$ cat config.mk
export PLATFORM = ihp-sg13g2
export DESIGN_NAME = seq_detect_n_flat
export DESIGN_NICKNAME = d
export VERILOG_FILES = /design/src/rtl/seq_detect_n_if.sv /design/src/rtl/seq_detect_n.sv /design/src/flat_wrapper.sv
export SDC_FILE = /design/constraint.sdc
export NUM_CORES = 1
export LEC_CHECK = 0
export ABC_AREA = 1
export BUFFER_PORTS_ARGS = -buffer_cell sg13g2_buf_2
export CAP_MARGIN = 20
export CORE_MARGIN = 30
export CORE_UTILIZATION = 50
export CTS_CLUSTER_DIAMETER = 60
export CTS_CLUSTER_SIZE = 5
export DETAILED_ROUTE_END_ITERATION = 8
export PLACE_DENSITY = 0.77
export SYNTH_ARGS = -nofsm -noshare
export SYNTH_HDL_FRONTEND = slang
export SYNTH_SLANG_ARGS = --single-unit
$ cat constraint.sdc
create_clock -name clk -period 1.03 [get_ports clk]
set_clock_uncertainty 0.1 [all_clocks]
set_input_delay 0.103 -clock clk [delete_from_list [all_inputs] [get_ports clk]]
set_output_delay 0.103 -clock clk [all_outputs]
set_load 0.02 [all_outputs]
$ cat src/rtl/seq_detect_n_if.sv
// Serial-stream side of seq_detect_n: bit/qualifier/mode inputs and the match pulses and hit counters.
// The stream source and status block act as master; the detector is the slave.
interface seq_detect_n_if #(
  parameter int unsigned CNT_W = 8
);

  logic             X;
  logic             en;
  logic             overlap;
  logic             clr_cnt;
  logic             Z1;
  logic             Z2;
  logic [CNT_W-1:0] cnt1;
  logic [CNT_W-1:0] cnt2;

  modport master (
    output X, en, overlap, clr_cnt,
    input  Z1, Z2, cnt1, cnt2
  );

  modport slave (
    input  X, en, overlap, clr_cnt,
    output Z1, Z2, cnt1, cnt2
  );

endinterface

$ cat src/rtl/seq_detect_n.sv
// Two-pattern serial sequence detector with sample enable, overlap mode select
// and saturating per-pattern hit counters. All outputs are registered.
module seq_detect_n #(
  parameter int unsigned     LEN   = 3,
  parameter logic [LEN-1:0]  PAT1  = LEN'(3'b110),
  parameter logic [LEN-1:0]  PAT2  = LEN'(3'b100),
  parameter int unsigned     CNT_W = 8
) (
  input  logic            clk,
  input  logic            rst,
  seq_detect_n_if.slave   bus
);

  localparam int unsigned NPAT   = 2;
  localparam int unsigned FILL_W = $clog2(LEN + 1);

  // Elaboration-time parameter legality
  if (LEN < 2 || LEN > 16) begin : g_bad_len
    $fatal(1, "seq_detect_n: LEN must be in 2..16");
  end
  if (CNT_W < 1 || CNT_W > 32) begin : g_bad_cnt_w
    $fatal(1, "seq_detect_n: CNT_W must be in 1..32");
  end

  function automatic logic [LEN-1:0] pat_of(input int unsigned k);
    return (k == 0) ? PAT1 : PAT2;
  endfunction

  // Only LEN-1 past bits are needed: the newest bit completes the window.
  logic [LEN-2:0]    hist_q, hist_d;
  logic [FILL_W-1:0] fill_q [NPAT];
  logic [FILL_W-1:0] fill_d [NPAT];
  logic [CNT_W-1:0]  cnt_q  [NPAT];
  logic [CNT_W-1:0]  cnt_d  [NPAT];
  logic [NPAT-1:0]   z_q, z_d;
  logic [LEN-1:0]    cand_c;
  logic [NPAT-1:0]   match_c;

  always_comb begin
    cand_c  = {hist_q, bus.X};
    hist_d  = hist_q;
    z_d     = '0;
    match_c = '0;
    for (int unsigned k = 0; k < NPAT; k++) begin
      fill_d[k] = fill_q[k];
      cnt_d[k]  = cnt_q[k];
    end

    if (bus.en) begin
      hist_d = cand_c[LEN-2:0];
    end

    for (int unsigned k = 0; k < NPAT; k++) begin
      match_c[k] = bus.en && (fill_q[k] >= FILL_W'(LEN - 1)) && (cand_c == pat_of(k));
      z_d[k]     = match_c[k];

      // A non-overlapped hit restarts this pattern's fill so its bits are not reused.
      if (bus.en) begin
        if (match_c[k] && !bus.overlap) begin
          fill_d[k] = '0;
        end else if (fill_q[k] != FILL_W'(LEN)) begin
          fill_d[k] = fill_q[k] + FILL_W'(1);
        end
      end

      // Clear wins over a coincident hit; counter saturates at all-ones.
      if (bus.clr_cnt) begin
        cnt_d[k] = '0;
      end else if (match_c[k] && !(&cnt_q[k])) begin
        cnt_d[k] = cnt_q[k] + CNT_W'(1);
      end
    end
  end

  always_ff @(posedge clk) begin
    if (rst) begin
      hist_q <= '0;
      z_q    <= '0;
      for (int unsigned k = 0; k < NPAT; k++) begin
        fill_q[k] <= '0;
        cnt_q[k]  <= '0;
      end
    end else begin
      hist_q <= hist_d;
      z_q    <= z_d;
      for (int unsigned k = 0; k < NPAT; k++) begin
        fill_q[k] <= fill_d[k];
        cnt_q[k]  <= cnt_d[k];
      end
    end
  end

  assign bus.Z1   = z_q[0];
  assign bus.Z2   = z_q[1];
  assign bus.cnt1 = cnt_q[0];
  assign bus.cnt2 = cnt_q[1];

endmodule

$ cat src/flat_wrapper.sv
// flat-port wrapper written by rule: the top's interface ports become plain ports
module seq_detect_n_flat 
#(
  parameter int unsigned     LEN   = 3,
  parameter logic [LEN-1:0]  PAT1  = LEN'(3'b110),
  parameter logic [LEN-1:0]  PAT2  = LEN'(3'b100),
  parameter int unsigned     CNT_W = 8
)
  (clk, rst, bus_X, bus_en, bus_overlap, bus_clr_cnt, bus_Z1, bus_Z2, bus_cnt1, bus_cnt2);
  seq_detect_n_if #(.CNT_W(CNT_W)) bus_i ();
  input  logic clk;
  input  logic rst;
  input wire logic [$bits(bus_i.X)-1:0] bus_X;
  input wire logic [$bits(bus_i.en)-1:0] bus_en;
  input wire logic [$bits(bus_i.overlap)-1:0] bus_overlap;
  input wire logic [$bits(bus_i.clr_cnt)-1:0] bus_clr_cnt;
  output wire logic [$bits(bus_i.Z1)-1:0] bus_Z1;
  output wire logic [$bits(bus_i.Z2)-1:0] bus_Z2;
  output wire logic [$bits(bus_i.cnt1)-1:0] bus_cnt1;
  output wire logic [$bits(bus_i.cnt2)-1:0] bus_cnt2;
  assign bus_i.X = bus_X;
  assign bus_i.en = bus_en;
  assign bus_i.overlap = bus_overlap;
  assign bus_i.clr_cnt = bus_clr_cnt;
  assign bus_Z1 = bus_i.Z1;
  assign bus_Z2 = bus_i.Z2;
  assign bus_cnt1 = bus_i.cnt1;
  assign bus_cnt2 = bus_i.cnt2;
  seq_detect_n #(.LEN(LEN), .PAT1(PAT1), .PAT2(PAT2), .CNT_W(CNT_W)) u_core (.clk(clk), .rst(rst), .bus(bus_i));
endmodule
== Yosys cells after proc, flatten, opt, wreduce, memory -nomap -nowiden ==
Memory sizes are Yosys's and may differ from the RTL's.
Index checks and enable logic that the tools add are counted.
Storage, ports and cells
  memories kept: 2
  register bits: 4
  memory bits (read-only): 0
  latch bits: 0
  bits in writable memories: 20
Operators by class
  shifts and indexed selects: 0
  $mul: 0
  add/sub/neg operators: 4
  reduce and logical (&&, ||, !) cells: 13
  equality and inequality tests: 4
  order comparisons: 2
  div/mod/pow operators: 0
  bitwise operators: 4
  muxes and demuxes: 17
Memories
  u_core.cnt_q: depth 2, bits a word 8, read ports 2, clocked after Yosys merged registers in 0, wr ports 2, RTL line seq_detect_n.sv:33  | logic [CNT_W-1:0] cnt_q [NPAT];
  u_core.fill_q: depth 2, bits a word 2, read ports 2, clocked after Yosys merged registers in 0, wr ports 2, RTL line seq_detect_n.sv:31  | logic [FILL_W-1:0] fill_q [NPAT];
Operators with widths (number)
  2-to-1 mux 8 bit: 6
  adder 8 x 1 -> 8 bit (second input constant): 2
  2-to-1 mux 2 bit: 8
  AND reduction 8 bit: 2
  logical AND 1 bit: 8
  == test 3 bit (second input constant): 2
  adder 2 x 1 -> 2 bit (second input constant): 2
  >= comparator 2 bit (second input constant): 2
  != test 2 bit (second input constant): 2
  OR 1 bit: 4
  logical NOT 1 bit: 3
  2-to-1 mux 1 bit: 3

== Longest topological paths before layout ==
  depth in word-level cells: 7
  gate-level depth with buffers: 10

== Worst setup path before layout ==
OpenSTA, ideal clock, no wires.
  kind: register -> register
  start point: memory u_core.cnt_q[0][1]
  end point: memory u_core.cnt_q[0][4]
  stages on the path, launching flop included: 11
  path buffers: 0
  setup slack: -0.096 ns
  data arrival time: 0.901 ns
  data required time: 0.805 ns
  clock period less this slack: 1.126 ns
  cell sequence: dfrbpq_1 -> nand2_2 -> inv_2 -> nand2_2 -> nor2b_2 -> nand2_2 -> nor2b_2 -> nand2_2 -> nand2_2 -> nand2_1 -> a21oi_2
RTL lines (RTL line)
  from (decl): seq_detect_n.sv:33

==> metrics.cfg <==
[power_and_ir_drop]
ir_drop_uv=3880
power_density_nw_per_um2=525
leakagePower_nw=84.9
p_total_mw=1.68

[die]
die_h_microns=127
initial_core_util_pct=52.4
core_region_area_sq_um=4290
rows=17
die-area_sq_um=16100
ioPinCount=24
die_w_microns=127
taps=0

[place]
placed_area_sq_um=2830
port_buffers=23
dp_hpwl_mm=3.64
gp_congestion=0.483

[global_route]
antenna_found_initial=0
grt_pass1_wl_mm=7.44
grt_pass1_vias=1213
grt_start_max_net_pins=9
grt_usage_pct=4.12
grt_overflow=0

[yosys]
syn_inst=144
synth_top_area_cell=dfrbpq_1
postSynthAreaPerCell_sq_um=15.6
synth_top_area_share_pct=52.3
ys_seq_area_share_pct=52.3
ys_ff_latch=24
yosys_warnings=1
synth_area_leaders=dfrbpq_1 (52%), a21oi_1 (6.9%), nand3_1 (6.1%)
syn-cell-area_sq_um=2250
synth_cell_type_count=21

[worst_setup_path]
required_ps=1000
reg2reg_slack_ps=-70
end_kind=register
crit_fanout=7
endpoint=u_core.cnt_q[0][10]
startpoint=u_core.cnt_q[0][10]
max_stage_delay_ps=200
reg2reg_to=u_core.cnt_q[0][10]
crit_buf_inv=1
cpMaxStageDelayCell=dfrbpq_2
arrival_ps=1080
critical_path_class=register to register
worstSetupPathDepth=7
r2r_start=u_core.cnt_q[0][10]
crit_family=simple AND/OR/NAND/NOR gates
critPathLaunchType=register
crit_chain=nand3_1, nor3_2, nand4_1, buf_4, nand2_2, nand2_1, a21oi_1
r2r_cells=7

[final_layout]
num_antenna_cells=0
area_growth_pct=42.1
fillers=197
multiInputGateArea_sq_um=1020
seq_area_sq_um=1190
drive_gt1_share_pct=33.3
finalNetCount=248
fin_util_pct=74.4
finalInstanceArea_sq_um=3190

[sta]
fin_crit_ps=1100
setup_ws_ps=-71.5
drv_fanout=0
fmax_mhz=908
rsz0062_at_grt=true
drv_slew=0
finalHoldViolations=0
slew_headroom_pct=94.8
finalCritPeriodShare_pct=107
setup_viol=16
tightestPinTransition_ps=131

[route]
wl_mm=4.90
drtPass1Iterations=4
wl_metal3_mm=1.88
drtAntennaViolNets=0
vias_per_cell=5.00
drc=0
vias=1214
dr.max_layer_used=Metal4
post_drt_wl_per_cell_microns=20.2
wl_metal4_microns=247
drtIter0Drc=128
wl_metal2_mm=2.78

[clock_tree]
clockBufferDepth=2
cts-buffers-inserted=5
cts_root_buffer=buf_2
htreeDepth=2
cts.sinks=24
path_clk_slew_ps=70
cts_tree=done
clkLatencyLatePin_ps=210

[worst_hold_path]
whs_path_depth=4
hold_path.class=primary input to register

[status]
outcome=finished with violations
violations=setup timing

[flow_run]
maxCapViolCount=0

per-stage QoR:
step                      hold WS, ps  setup TNS (ps)  cells  setup slack, ps
after global routing             68.4           -1930    243             -138
after global placement            165           -23.9    216            -8.08
after detailed placement          174            -524    216            -91.0
after floorplan                  58.9            -431    167            -53.1
after CTS                        4.46            -554    240            -65.3
final                            67.4            -606    243            -71.5
worst min-delay path by stage:
stage	end	from	slack, ps
2_1_floorplan	u_core.z_q[0]	rst	60
3_3_place_gp	u_core.z_q[0]	rst	170
3_5_place_dp	u_core.z_q[1]	rst	170
4_1_cts	u_core.hist_q[0]	bus_X	4
5_1_grt	u_core.cnt_q[0][7]	bus_clr_cnt	70
6_report	u_core.cnt_q[0][7]	bus_clr_cnt	70
routing by layer:
layer   global-route usage [%]  up-vias
Metal5                       0        -
Metal4                   0.144        0
Metal3                    5.70       42
Metal2                    11.3      513
Metal1                       -      659
cell usage in the layout (no fill, tap or decap), types with 2 or more instances in the layout:
cell           count
dfrbpq_1          18
dfrbpq_2           6
nand2_1           11
buf_2             30
nand3_1           15
nand2_2           13
xnor2_1            6
buf_4              3
a21oi_1           13
tiehi             24
nor3_1             5
nor3_2             6
o21ai_1            4
inv_2              3
nor2b_2            3
a21oi_2            7
nor2_2             7
dlygate4sd3_1      3
inv_4              2
nor2_1             5
buf_1             41
inv_1             15
final cells by class:
type                    count  share of cell area [%]
repair buffers             70                    19.4
flip-flops and latches     24                    37.2
clock buffers               8                    2.10
inverters                  20                    3.92
tie cells                  24                    5.46
multi-input cells          97                    32.0
flip-flops by register name, indices dropped and copies added, names as in the netlist:
register and count:
u_core.cnt_q 16, u_core.hist_q 2, u_core.fill_q 4, u_core.z_q 2
repair_timing:
action	4_1_cts	5_1_grt
setup buffers	15	2
hold buffers	1	2
setup endpoints to repair	16	21
pin swaps	9	9
endpoints found under the hold margin	4	2
resized for setup	15	14
synthesized netlist by cell type (all sizes together):
cell type and number:
xnor2 6, o21ai 4, tiehi 1, nand4 1, buf 2, a21oi 20
nor2b 3, inv 20, nand2 24, nor3 11, nand3 15, xor2 1
nor2 12, dfrbpq 24
where the power goes:
| group | switching, mW | internal (mW) |
|---|---|---|
| registers | 0.00709 | 1.27 |
| clock network | 0.203 | 0.130 |
| logic | 0.0438 | 0.0263 |
| total | 0.254 | 1.42 |
worst reg2reg max path: stages (launching register included):
cell	delay, ps
dfrbpq_2	200
nand3_1	120
nor3_2	130
nand4_1	120
buf_4	130
nand2_2	70
nand2_1	60
a21oi_1	70
kinds of logic (layout without fill, tap and decap cells):
| logic type | Yosys count | in the layout | synth area share (%) |
|---|---|---|---|
| AND/OR/NAND/NOR | 66 | 66 | 26.1 |
| AO/OA/AOI/OAI | 24 | 24 | 10.4 |
| flip-flops | 24 | 24 | 52.3 |
| buffers and inverters | 22 | 98 | 6.30 |
| XOR/XNOR | 7 | 7 | 4.52 |
| other | 1 | 24 | 0.323 |
Power figures use the tool's default switching activity.
